--- src/rtl/logs_r_sweep.sv ---
// Sweeps the logistic-map parameter r between R_START and R_END, advancing once per R_INC map iterations.
// Define LOGS_SWEEP_PINGPONG_EN to descend back to R_START after HOLD instead of restarting from R_START.
module logs_r_sweep #(
  parameter int FRAC       = 8,
  parameter int R_INC      = 1000,
  parameter int R_START    = 'h110,
  parameter int R_END      = 'h3FC,
  parameter int R_KNEE     = 'h300,
  parameter int STEP_LO    = 4,
  parameter int STEP_HI    = 1,
  parameter int HOLD_ITERS = 4000
) (
  input  logic            clk,
  input  logic            reset,
  input  logic            enable,
  input  logic            iter_done,
  output logic [FRAC+1:0] r,
  output logic            r_changed,
  output logic [1:0]      phase
);

  localparam int W  = FRAC + 2;
  localparam int W1 = W + 1;
  localparam int CW = (R_INC > 1) ? $clog2(R_INC) : 1;
  localparam int HW = (HOLD_ITERS > 1) ? $clog2(HOLD_ITERS) : 1;

  localparam logic [W-1:0]  R_START_V = W'(R_START);
  localparam logic [W-1:0]  R_END_V   = W'(R_END);
  localparam logic [W-1:0]  R_KNEE_V  = W'(R_KNEE);
  localparam logic [W1-1:0] R_END_X   = W1'(R_END);
  localparam logic [W1-1:0] STEP_LO_X = W1'(STEP_LO);
  localparam logic [W1-1:0] STEP_HI_X = W1'(STEP_HI);
  localparam logic [CW-1:0] CNT_LAST  = CW'(R_INC - 1);
  localparam logic [HW-1:0] HOLD_LAST = HW'(HOLD_ITERS - 1);

  typedef enum logic [1:0] {
    IDLE      = 2'd0,
    RAMP_UP   = 2'd1,
    HOLD      = 2'd2,
    RAMP_DOWN = 2'd3
  } state_t;

  state_t         state_q, state_d;
  logic [CW-1:0]  cnt_q, cnt_d;
  logic [HW-1:0]  hold_q, hold_d;
  logic [W-1:0]   r_q, r_d;
  logic           r_changed_q, r_changed_d;

  logic [W1-1:0]  up_sum;
  logic [W-1:0]   up_next;

  // One extra bit so r+step near the top of the range cannot wrap before the clamp.
  always_comb begin
    up_sum  = {1'b0, r_q} + ((r_q < R_KNEE_V) ? STEP_LO_X : STEP_HI_X);
    up_next = (up_sum >= R_END_X) ? R_END_V : up_sum[W-1:0];
  end

`ifdef LOGS_SWEEP_PINGPONG_EN
  localparam logic [W1-1:0] R_START_X = W1'(R_START);
  logic [W1-1:0]  down_step;
  logic [W1-1:0]  down_diff;
  logic [W-1:0]   down_next;

  always_comb begin
    down_step = (r_q > R_KNEE_V) ? STEP_HI_X : STEP_LO_X;
    down_diff = {1'b0, r_q} - down_step;
    down_next = ({1'b0, r_q} < (R_START_X + down_step)) ? R_START_V : down_diff[W-1:0];
  end
`endif

  always_comb begin
    state_d = state_q;
    cnt_d   = cnt_q;
    hold_d  = hold_q;
    r_d     = r_q;
    if (enable) begin
      case (state_q)
        IDLE: begin
          state_d = RAMP_UP;
          cnt_d   = '0;
        end
        RAMP_UP: begin
          if (iter_done) begin
            if (cnt_q == CNT_LAST) begin
              cnt_d = '0;
              r_d   = up_next;
              if (up_next == R_END_V) begin
                state_d = HOLD;
                hold_d  = '0;
              end
            end else begin
              cnt_d = cnt_q + 1'b1;
            end
          end
        end
        HOLD: begin
          if (iter_done) begin
            if (hold_q == HOLD_LAST) begin
              hold_d = '0;
              cnt_d  = '0;
`ifdef LOGS_SWEEP_PINGPONG_EN
              state_d = RAMP_DOWN;
`else
              state_d = RAMP_UP;
              r_d     = R_START_V;
`endif
            end else begin
              hold_d = hold_q + 1'b1;
            end
          end
        end
`ifdef LOGS_SWEEP_PINGPONG_EN
        RAMP_DOWN: begin
          if (iter_done) begin
            if (cnt_q == CNT_LAST) begin
              cnt_d = '0;
              r_d   = down_next;
              if (down_next == R_START_V) begin
                state_d = RAMP_UP;
              end
            end else begin
              cnt_d = cnt_q + 1'b1;
            end
          end
        end
`endif
        default: begin
          state_d = IDLE;
          cnt_d   = '0;
          hold_d  = '0;
        end
      endcase
    end
    r_changed_d = (r_d != r_q);
  end

  always_ff @(posedge clk or posedge reset) begin
    if (reset) begin
      state_q     <= IDLE;
      cnt_q       <= '0;
      hold_q      <= '0;
      r_q         <= R_START_V;
      r_changed_q <= 1'b0;
    end else begin
      state_q     <= state_d;
      cnt_q       <= cnt_d;
      hold_q      <= hold_d;
      r_q         <= r_d;
      r_changed_q <= r_changed_d;
    end
  end

  assign r         = r_q;
  assign r_changed = r_changed_q;
  assign phase     = state_q;

endmodule

--- config.mk ---
export PLATFORM = ihp-sg13g2
export DESIGN_NAME = logs_r_sweep
export DESIGN_NICKNAME = d
export VERILOG_FILES = /design/src/rtl/logs_r_sweep.sv
export SDC_FILE = /design/constraint.sdc
export NUM_CORES = 1
export LEC_CHECK = 0
export ABC_AREA = 1
export BUFFER_PORTS_ARGS = -buffer_cell sg13g2_buf_2
export CORE_MARGIN = 20
export CORE_UTILIZATION = 55
export DETAILED_ROUTE_END_ITERATION = 10
export GPL_ROUTABILITY_DRIVEN = 0
export PLACE_DENSITY_LB_ADDON = 0.05
export SYNTH_ARGS = -nofsm -noshare
export SYNTH_HDL_FRONTEND = slang
export SYNTH_SLANG_ARGS = --single-unit
--- constraint.sdc ---
create_clock -name clk -period 1.48 [get_ports clk]
set_clock_uncertainty 0.1 [all_clocks]
set_input_delay 0.074 -clock clk [delete_from_list [all_inputs] [get_ports clk]]
set_output_delay 0.074 -clock clk [all_outputs]
set_load 0.005 [all_outputs]
==> results of run 1 <==
==> cell usage after synthesis <==
cell / number
sg13g2_buf_2: 2
sg13g2_nor2_1: 33
sg13g2_nand2b_2: 1
sg13g2_nand4_1: 2
sg13g2_inv_2: 4
sg13g2_inv_8: 1
sg13g2_o21ai_1: 18
sg13g2_dfrbpq_1: 35
sg13g2_and2_1: 1
sg13g2_buf_4: 1
sg13g2_nor2b_1: 5
sg13g2_nor2_2: 6
sg13g2_xnor2_1: 10
sg13g2_a21oi_1: 23
sg13g2_nor2b_2: 6
sg13g2_nand2b_1: 4
sg13g2_inv_1: 37
sg13g2_nor3_1: 17
sg13g2_nand3_1: 30
sg13g2_nand2_1: 63
sg13g2_nand3b_1: 1
sg13g2_a22oi_1: 5
sg13g2_buf_8: 1
sg13g2_nor4_1: 2
sg13g2_nor3_2: 2
sg13g2_nand2_2: 18
==> state kept, by name, summed over array words and instances (netlist names) <==
signal and cells:
cnt_q 10, hold_q 12, r 10, r_changed 1, phase 2
==> placed cells by master, fill, tap and decap left out, types with 5 or more instances in the layout <==
cell,synthesis,routed
sg13g2_buf_1,0,124
sg13g2_nand2_1,63,47
sg13g2_inv_1,37,38
sg13g2_nand2_2,18,34
sg13g2_nand3_1,30,30
sg13g2_dfrbpq_1,35,27
sg13g2_buf_2,2,24
sg13g2_nor2_1,33,21
sg13g2_a21oi_1,23,20
sg13g2_nor2_2,6,18
sg13g2_o21ai_1,18,18
sg13g2_nor3_1,17,11
sg13g2_xnor2_1,10,10
sg13g2_buf_4,1,10
sg13g2_nor3_2,2,8
sg13g2_dfrbpq_2,0,8
sg13g2_nor2b_2,6,7
sg13g2_inv_2,4,6
sg13g2_a22oi_1,5,5
==> path summary, 6_finish.rpt <==
kind                        endpoint  cells after the start  slack (ps)      start
max in group asynchronous   cnt_q[8]                      4         840      reset
hold reg to reg            hold_q[2]                      2         220  hold_q[2]
setup / recovery           r_changed                     17        -160       r[4]
hold / removal                  r[6]                      4          50     enable
setup reg to reg           r_changed                     17        -160       r[4]
min in group asynchronous  hold_q[6]                      3         180      reset
==> power breakdown <==
part / internal, mW / switching (mW)
registers: 1.61 / 0.0960
clock network: 0.233 / 0.233
logic: 0.679 / 0.864
==> cell families (layout without fill, tap and decap cells) <==
group | count (synthesis) | in the layout | share of synthesized area, %
AOI/OAI and AO/OA | 46 | 46 | 10.0
xor gates and xnor gates | 10 | 10 | 3.42
buffers and inverters | 46 | 210 | 7.18
DFF | 35 | 35 | 40.4
and+or+nand+nor | 191 | 191 | 39.0
==> layout make-up <==
type | count | area share (%)
repair buffers | 154 | 21.9
clock inverters | 5 | 0.468
multi-input cells | 247 | 41.1
clock buffers | 9 | 2.24
flip-flops and latches | 35 | 29.7
inverters | 42 | 4.64
==> layer usage <==
metal	share of wire (%)	vias to the layer above	wire length (um)
Metal1	-	1411	-
Metal4	7.1	0	676
Metal5	0	-	0
Metal3	43	107	4140
Metal2	50	1212	4740
==> through the flow <==
stage	std cells	setup TNS, ps
2_1_floorplan	328	-33.3
5_1_grt	492	-4710
3_3_place_gp	459	-1230
3_5_place_dp	459	-1720
6_report	492	-1590
4_1_cts	483	-837
==> repair_timing <==
item / in CTS / in global routing
resized for setup: 22 / 41
setup endpoints to repair: 23 / 28
pin swaps: 10 / 30
setup buffers: 10 / 10
hold endpoints to repair: 0 / 0
==> worst min-delay path, stage by stage <==
cell and delay [ps]:
sg13g2_buf_2 100, sg13g2_nand2_2 50, sg13g2_buf_1 60, sg13g2_a22oi_1 50
==> Implementation_results.wiki, run 1 <==
{| class="wikitable"
! Metric !! Value
|-
| Final core utilization || 80.1%
|-
| Warnings, synthesis || 1
|-
| Portion of the clock cycle consumed by the worst path in the final layout || 111%
|-
| Normalized max-slew margin || 89.7%
|-
| Half-perimeter wire length after detailed placement || 7090 um
|-
| CTS Sinks || 35
|-
| Crit path arrival time || 1650 ps
|-
| Footprint of the multi-input gates || 0.00239 mm2
|-
| Nets || 493
|-
| Pins over their fanout limit || 0
|-
| Post-route DRC violation count || 0
|-
| Element type at the critical path start || flip-flop
|-
| Clock network latency to the later pin of the worst-skew pair || 230 ps
|-
| Core Rows || 22
|-
| Hold violation count in the final report || 0
|-
| Area growth, synth to finish || 37.1%
|-
| Vertical die dimension || 128 um
|-
| Post-route cell area || 0.00582 mm2
|-
| Total CTS buffers || 9
|-
| CP Cell Sequence || inv_8 > nand2_2 > nor2_2 > nor2b_2 > nand3_1 > buf_1 > xnor2_1 > nand2_1 > nand2_2 > nand2_2 > nand2_2 > nor2_2 > nor2_2 > nand2_2 > nor2_2 > nor2b_2 > nand3_1
|-
| Initial detailed-routing violation count || 120
|-
| GR Util All Layers || 8.16%
|-
| Count of antenna diodes in the layout || 0
|-
| Crit path buf inv count || 2
|-
| Reg clk slew, reported paths || 40 ps
|-
| Dominant cell type by area after synthesis || sg13g2_dfrbpq_1
|-
| Clock buffer depth || 2
|-
| Required time worst endpoint || 1490 ps
|-
| Distinct cells, synth || 26
|-
| Metal3 track demand over resource || 13.1%
|-
| Number of routed nets with antenna violations || 0
|-
| Delay of the slowest cell on the worst path || 210 ps
|-
| Cell Area, Synth || 0.00425 mm2
|-
| Synthesized netlist cell count || 328
|-
| Number of hold buffers added after CTS || 0
|-
| Overall via count from detail_route || 2730
|-
| Worst-case hold slack || 53.4 ps
|-
| Clock tree from TritonCTS || done
|-
| Pin count of the biggest net entering global routing || 9
|-
| Total wire length after detailed routing || 9560 um
|-
| Largest driver fanout on the critical path || 3
|-
| Number of vias per cell || 5.55
|-
| Initial antenna violation count || 0
|-
| Final setup slack of the worst path || -161 ps
|-
| Area share of the largest cell type after synthesis || 40.4%
|-
| Count of pins on the block boundary || 17
|-
| Die outline area || 0.0163 mm2
|-
| Layout fillers || 307
|-
| Congestion Overflow GR || 0
|-
| Placement-stage cell area || 0.00524 mm2
|-
| Area used by sequential logic in the layout || 0.00173 mm2
|-
| Crit-path most repeated cell || sg13g2_nand2_2
|-
| DR WL/cell || 19.4 um
|-
| RSZ-0062 raised after global routing || true
|-
| Synthesized area per cell || 12.9 um2
|-
| Minimum period implied by the final worst setup slack || 1640 ps
|-
| Share of synthesized area occupied by flip-flops and latches || 40.4%
|-
| Number of synthesized register bits || 35
|-
| Mapped Nets || 332
|-
| Global routing Metal4 resource utilization || 0.526%
|-
| First-pass GRT wire length || 15000 um
|-
| Crit path capture type || flip-flop
|-
| Final total power || 3.72 mW
|-
| DIE WIDTH || 128 um
|-
| Final setup violation count || 21
|-
| Core area || 0.00726 mm2
|-
| Starting utilization of the core area || 58.4%
|-
| Cell family with most CP delay || simple AND/OR/NAND/NOR gates
|-
| Run status || finished, violations left
|-
| Vias in the first global route || 2665
|-
| Count of buffers inserted at the top-level ports || 16
|-
| Final Max Tran Viols || 0
|-
| H-tree depth || 3
|-
| Max-cap violation count || 0
|-
| CP Class || flip-flop to flip-flop
|-
| P per Cell Area || 639 mW/mm2
|-
| Violations in the final reports || setup timing
|-
| Metal2 global-route usage || 19.9%
|-
| Pin slew with the least headroom to its limit || 259 ps
|-
| First-pass DRT Iterations || 4
|-
| Share of post-route cells with drive strength above 1 || 25.8%
|-
| Clock root buffer master || sg13g2_buf_4
|-
| Leakage power || 131 nW
|-
| Inserted tap cell count || 0
|-
| Master of the slowest instance on the critical path || sg13g2_dfrbpq_2
|-
| Largest cells by area after synthesis || sg13g2_dfrbpq_1 40%, sg13g2_nand2_1 11%, sg13g2_nand3_1 6.4%, sg13g2_nor2_1 5.6%, sg13g2_a21oi_1 4.9%
|-
| Worst IR Drop VDD || 10.1 mV
|-
| Top Usage Layer GRT || Metal2
|-
| DP Worst Slack || -188 ps
|-
| Worst hold path class || input port to flip-flop
|-
| Highest attainable clock frequency || 0.609 GHz
|}
Note: power is estimated with default switching activity, not from simulation.
==> run 2: changes to the inputs <==
Settings changed: ABC_AREA 1 to not set, CORE_UTILIZATION 55 to 54.
==> Implementation_results.wiki, run 2 <==
{| class="wikitable"
! Metric !! Value
|-
| Run status || finished clean
|-
| H-tree depth || 3
|-
| Hold violation count in the final report || 0
|-
| Final core utilization || 68.0%
|-
| Total wire length after detailed routing || 8110 um
|-
| Worst IR Drop VDD || 4.84 mV
|-
| Inserted tap cell count || 0
|-
| Launch point of the worst reg-to-reg path || cnt_q[1]
|-
| GR Util All Layers || 7.22%
|-
| Total CTS buffers || 9
|-
| Vias in the first global route || 2201
|-
| Worst-case reg-to-reg path depth || 7
|-
| DR WL/cell || 21.7 um
|-
| Most instantiated library cell after synthesis || sg13g2_o21ai_1
|-
| Normalized max-slew margin || 90.6%
|-
| Final total power || 2.12 mW
|-
| Clock tree from TritonCTS || done
|-
| Core area || 0.00715 mm2
|-
| Number of routed nets with antenna violations || 0
|-
| Area share of and/or/nand/nor cells after synthesis || 30.0%
|-
| CP Class || flip-flop to flip-flop
|-
| Clock network latency to the later pin of the worst-skew pair || 220 ps
|-
| Commonest cells after routing, fill and taps aside || 66 x sg13g2_buf_1, 37 x sg13g2_o21ai_1, 32 x sg13g2_dfrbpq_1
|-
| Dominant combinational cell family by area after synthesis || simple AND/OR/NAND/NOR gates
|-
| Clock buffer depth || 2
|-
| Post-route DRC violation count || 0
|-
| Number of hold buffers added after CTS || 0
|-
| Synthesized netlist cell count || 277
|-
| Layout fillers || 379
|-
| First-pass DRT Iterations || 4
|-
| Leakage power || 162 nW
|-
| Pin count of the biggest net entering global routing || 9
|-
| Minimum period implied by the final worst setup slack || 1400 ps
|-
| Core Rows || 22
|-
| Largest driver fanout on the critical path || 5
|-
| Crit path capture type || flip-flop
|-
| Mapped Nets || 281
|-
| Number of synthesized register bits || 35
|-
| R2R Setup Slk || 80 ps
|-
| Die outline area || 0.0159 mm2
|-
| Warnings, synthesis || 1
|-
| Vertical die dimension || 126 um
|-
| Share of synthesized area occupied by flip-flops and latches || 42.7%
|-
| Initial antenna violation count || 0
|-
| Most common cell after layout, fill and taps aside || sg13g2_buf_1
|-
| Count of pins on the block boundary || 17
|-
| Final setup slack of the worst path || 79.0 ps
|-
| Mux share of post-synthesis cell area || 0.452%
|-
| Count of antenna diodes in the layout || 0
|-
| Critical Path Start || cnt_q[1]
|-
| Synthesized area per cell || 14.5 um2
|-
| Distinct cells, synth || 31
|-
| First-pass GRT wire length || 13100 um
|-
| Count of buffers inserted at the top-level ports || 16
|-
| Dominant cell type by area after synthesis || sg13g2_dfrbpq_1
|-
| Biggest register || hold_q
|-
| Congestion Overflow GR || 0
|-
| Top FF cell, synth || sg13g2_dfrbpq_1
|-
| Post-synth top cells || 37 x sg13g2_o21ai_1, 35 x sg13g2_dfrbpq_1, 24 x sg13g2_a21oi_1
|-
| Max-cap violation count || 0
|-
| Starting utilization of the core area || 56.2%
|-
| Number of vias per cell || 6.47
|-
| DIE WIDTH || 126 um
|-
| Footprint of the multi-input gates || 0.00218 mm2
|-
| Post-synthesis compound-gate area fraction || 21.2%
|-
| Post-synthesis xor/xnor area fraction || 1.45%
|-
| CTS Sinks || 35
|-
| Portion of the clock cycle consumed by the worst path in the final layout || 94.7%
|-
| Worst hold path class || input port to flip-flop
|-
| Nets || 375
|-
| Initial detailed-routing violation count || 128
|-
| Highest attainable clock frequency || 0.714 GHz
|-
| Pin slew with the least headroom to its limit || 236 ps
|-
| Capturing element of the worst setup path || r[1]
|-
| R2r endpoint || r[1]
|-
| Final Max Tran Viols || 0
|-
| Cell Area, Synth || 0.00402 mm2
|-
| Area growth, synth to finish || 21.0%
|-
| Required time worst endpoint || 1490 ps
|-
| Final setup violation count || 0
|-
| Pins over their fanout limit || 0
|-
| Number of flip-flops under the largest register name || 12
|-
| Area share of the largest cell type after synthesis || 42.7%
|-
| DP Worst Slack || 14.8 ps
|-
| Overall via count from detail_route || 2420
|-
| Clock root buffer master || sg13g2_buf_4
|-
| Largest cells by area after synthesis || sg13g2_dfrbpq_1 43%, sg13g2_o21ai_1 8.4%, sg13g2_a21oi_1 5.4%, sg13g2_a21o_1 4.7%, sg13g2_nor2_1 4.0%
|-
| Half-perimeter wire length after detailed placement || 6320 um
|-
| Share of post-route cells with drive strength above 1 || 12.8%
|-
| Reg clk slew, reported paths || 40 ps
|-
| Element type at the critical path start || flip-flop
|-
| P per Cell Area || 437 mW/mm2
|-
| Crit path arrival time || 1410 ps
|-
| Area used by sequential logic in the layout || 0.00172 mm2
|}
==> run 2: cell types whose count changed in the layout (fill, tap and decap cells not counted), sizes merged, moves of 14 or more <==
| cell | previous run | this run |
|---|---|---|
| a21o | 0 | 15 |
| buf | 163 | 99 |
| inv | 47 | 21 |
| nand2 | 81 | 19 |
| nand3 | 30 | 16 |
| nor2 | 39 | 22 |
| o21ai | 18 | 37 |
==> run 2: critical path: stages, from the launching register on <==
cell and delay [ps]:
sg13g2_dfrbpq_1 180, sg13g2_nand3_1 140, sg13g2_nor4_2 250, sg13g2_buf_1 160, sg13g2_and3_1 170, sg13g2_o21ai_1 60
sg13g2_a21o_1 120, sg13g2_a21o_1 110
==> run 2: area by class of cell <==
type | count | area share, %
clock buffer | 9 | 2.69
clock inverter | 5 | 0.560
inverter | 16 | 1.79
multi-input combinational | 219 | 44.8
sequential | 35 | 35.4
timing repair buffer | 90 | 14.8
==> run 2: through the flow <==
stage / TNS, ps / cells / area, um2 / hold slack, ps
detailed placement: 0 / 350 / 4570 / 191
CTS: 0 / 364 / 4720 / 23.2
global route: -6.26 / 374 / 4860 / 46.9
global placement: 0 / 350 / 4570 / 187
finish: 0 / 374 / 4860 / 20.6
floorplan: 0 / 277 / 4020 / 107
==> run 2: how the worst min path moves through the flow <==
stage / start / cells past startpoint / slack [ps] / to
floorplan: enable / 2 / 110 / r[8]
global placement: hold_q[2] / 1 / 190 / hold_q[2]
detailed placement: hold_q[2] / 1 / 190 / hold_q[2]
CTS: enable / 3 / 20 / r[8]
global route: enable / 3 / 50 / r[8]
finish: enable / 3 / 20 / r[8]
==> run 2: where the power goes <==
| group | switching [mW] | internal [mW] |
|---|---|---|
| sequential | 0.0471 | 1.40 |
| combinational | 0.130 | 0.0928 |
| clock | 0.224 | 0.233 |
| total | 0.401 | 1.72 |
==> run 2: layer usage <==
layer / GRT usage (%) / wire length (um) / vias to the layer above
Metal2: 19.7 / 4220 / 1099
Metal4: 0 / 532 / 0
Metal5: 0 / 0 / -
Metal3: 10.4 / 3360 / 105
Metal1: - / - / 1216
==> run 2: cells by family (layout without fill, tap and decap cells) <==
kind of cell,after synthesis,count (layout)
simple gates,129,129
compound gates,85,85
flops,35,35
buf+inv,23,120
xor+xnor,4,4
mux,1,1
==> run 2: timing repair <==
| item | in CTS | in global routing |
|---|---|---|
| endpoints found under the setup margin | 1 | 26 |
| pin swaps | 1 | 8 |
| setup buffers | 0 | 10 |
| hold endpoints to repair | 0 | 0 |
| gates resized for setup | 0 | 12 |
| gates cloned | 0 | 0 |
==> run 3: changes to the inputs <==
Settings changed: CORE_UTILIZATION 54 to 50.
==> Implementation_results.wiki, run 3 (same netlist as run 2, synthesis figures left out) <==
{| class="wikitable"
! Metric !! Value
|-
| Worst IR Drop VDD || 3.07 mV
|-
| Biggest register || hold_q
|-
| Clock network latency to the later pin of the worst-skew pair || 230 ps
|-
| Most common cell after layout, fill and taps aside || sg13g2_buf_1
|-
| Crit path arrival time || 1450 ps
|-
| CP Cell Sequence || xnor2_1 > o21ai_1 > buf_2 > or2_1 > nor3_1 > nand2_1 > mux2_1
|-
| Half-perimeter wire length after detailed placement || 6330 um
|-
| Run status || finished clean
|-
| Highest attainable clock frequency || 0.697 GHz
|-
| Total Negative Setup Slacks || 0 ps
|-
| H-tree depth || 3
|-
| Area growth, synth to finish || 19.0%
|-
| Initial detailed-routing violation count || 161
|-
| R2R Setup Slk || 50 ps
|-
| Footprint of the multi-input gates || 0.00215 mm2
|-
| Number of hold buffers added after CTS || 0
|-
| Clk network pwr share || 21.7%
|-
| Wire length on Metal4 || 370 um
|-
| First-pass DRT Iterations || 4
|-
| GR Util All Layers || 6.80%
|-
| Starting utilization of the core area || 54.1%
|-
| Largest driver fanout on the critical path || 8
|-
| Number of vias per cell || 6.33
|-
| Count of buffers inserted at the top-level ports || 16
|-
| Pin count of the biggest net entering global routing || 9
|-
| Number of routed nets with antenna violations || 0
|-
| Hold violation count in the final report || 0
|-
| Vias in the first global route || 2218
|-
| Design internal power || 1.72 mW
|-
| Post-route DRC violation count || 0
|-
| Fraction of power consumed by combinational cells || 11.1%
|-
| Total wire length after detailed routing || 8230 um
|-
| Commonest cells after routing, fill and taps aside || 56 x sg13g2_buf_1, 37 x sg13g2_o21ai_1, 34 x sg13g2_dfrbpq_1
|-
| DR WL/cell || 22.4 um
|-
| Vertical die dimension || 130 um
|-
| Normalized max-slew margin || 88.9%
|-
| Inserted tap cell count || 0
|-
| Reg clk slew, reported paths || 40 ps
|-
| Leakage power || 182 nW
|-
| Core area || 0.00742 mm2
|-
| Clock tree from TritonCTS || done
|-
| Routed length on Metal3 || 3500 um
|-
| Minimum period implied by the final worst setup slack || 1430 ps
|-
| Crit path capture type || flip-flop
|-
| Worst hold path class || input port to flip-flop
|-
| Worst-case hold slack || 26.2 ps
|-
| Nets || 368
|-
| P per Cell Area || 446 mW/mm2
|-
| First-pass GRT wire length || 13200 um
|-
| Clock root buffer master || sg13g2_buf_4
|-
| Count of antenna diodes in the layout || 0
|-
| Required time worst endpoint || 1490 ps
|-
| Die outline area || 0.0168 mm2
|-
| Master of the slowest instance on the critical path || sg13g2_dfrbpq_1
|-
| Clock buffer depth || 2
|-
| Final setup violation count || 0
|-
| Portion of the clock cycle consumed by the worst path in the final layout || 96.9%
|-
| Share of post-route cells with drive strength above 1 || 12.5%
|-
| Pin slew with the least headroom to its limit || 279 ps
|-
| Metal2 wire length || 4330 um
|-
| Core Rows || 22
|-
| Switching Fraction || 19.3%
|-
| Delay of the slowest cell on the worst path || 270 ps
|-
| Number of flip-flops under the largest register name || 12
|-
| Layout fillers || 402
|-
| Count of pins on the block boundary || 17
|-
| Element type at the critical path start || flip-flop
|-
| CP Class || flip-flop to flip-flop
|-
| Pins over their fanout limit || 0
|-
| Initial antenna violation count || 0
|-
| Total CTS buffers || 9
|-
| Overall via count from detail_route || 2323
|-
| CTS Sinks || 35
|-
| Switching power || 411 uW
|-
| Max-cap violation count || 0
|-
| DIE WIDTH || 130 um
|-
| Area used by sequential logic in the layout || 0.00172 mm2
|-
| RSZ-0062 raised after global routing || true
|-
| Final Max Tran Viols || 0
|-
| Sequential share of power || 67.2%
|-
| Congestion Overflow GR || 0
|}
## run 3: cell types whose count changed in the layout (fill, tap and decap cells not counted), sizes merged
cell | before | now
buf | 99 | 92
## run 3: what timing repair did
action / 4_1_cts / 5_1_grt
endpoints found under the setup margin: 2 / 21
hold endpoints to repair: 0 / 0
resized for setup: 0 / 7
pin swaps: 1 / 8
setup buffers: 2 / 6
## run 3: area by class of cell
class / instances / share of cell area, %
Multi-Input combinational cell: 219 / 45.0
Sequential cell: 35 / 35.9
Timing Repair Buffer: 83 / 14.0
Clock buffer: 9 / 2.73
Inverter: 16 / 1.82
Clock inverter: 5 / 0.569
## run 3: power by group through the flow
stage	combinational (mW)	clock, mW	sequential (mW)
after global placement	0.230	0	1.44
final	0.238	0.462	1.43
after detailed placement	0.231	0	1.45
after floorplan	0.135	0	1.46
after global routing	0.268	0.510	1.44
after CTS	0.233	0.472	1.43
## run 3: worst paths after layout
check                                from         to  cells past startpoint
min in group asynchronous           reset  hold_q[2]                      2
max in group asynchronous           reset       r[2]                      4
worst max register to register   phase[0]   cnt_q[9]                      7
worst min-delay path               enable       r[8]                      3
worst max-delay path             phase[0]   cnt_q[9]                      7
worst min register to register  hold_q[2]  hold_q[2]                      1
## run 3: worst max-delay path, delay by kind of cell (launching register included)
family	cells	cell delay (ps)
AND/OR/NAND/NOR	3	430
flip-flops	1	270
AO/OA/AOI/OAI	1	140
multiplexers	1	140
XOR/XNOR	1	130
buffers and inverters	1	120
## run 3: routing by layer
metal	global-route usage, %	part of all wire [%]
Metal5	0	0.27
Metal3	10.5	43
Metal4	0	4.5
Metal2	17.7	53
## run 3: stage by stage
stage	std cells	instance area (um2)	utilization, %	setup slack (ps)	power, mW
2_1_floorplan	277	4020	-	9.32	1.59
3_3_place_gp	345	4530	61.0	31.2	1.67
3_5_place_dp	345	4530	61.0	-9.98	1.68
4_1_cts	361	4700	63.3	7.04	2.14
5_1_grt	367	4780	64.4	-19.5	2.22
6_report	367	4780	64.4	45.4	2.13
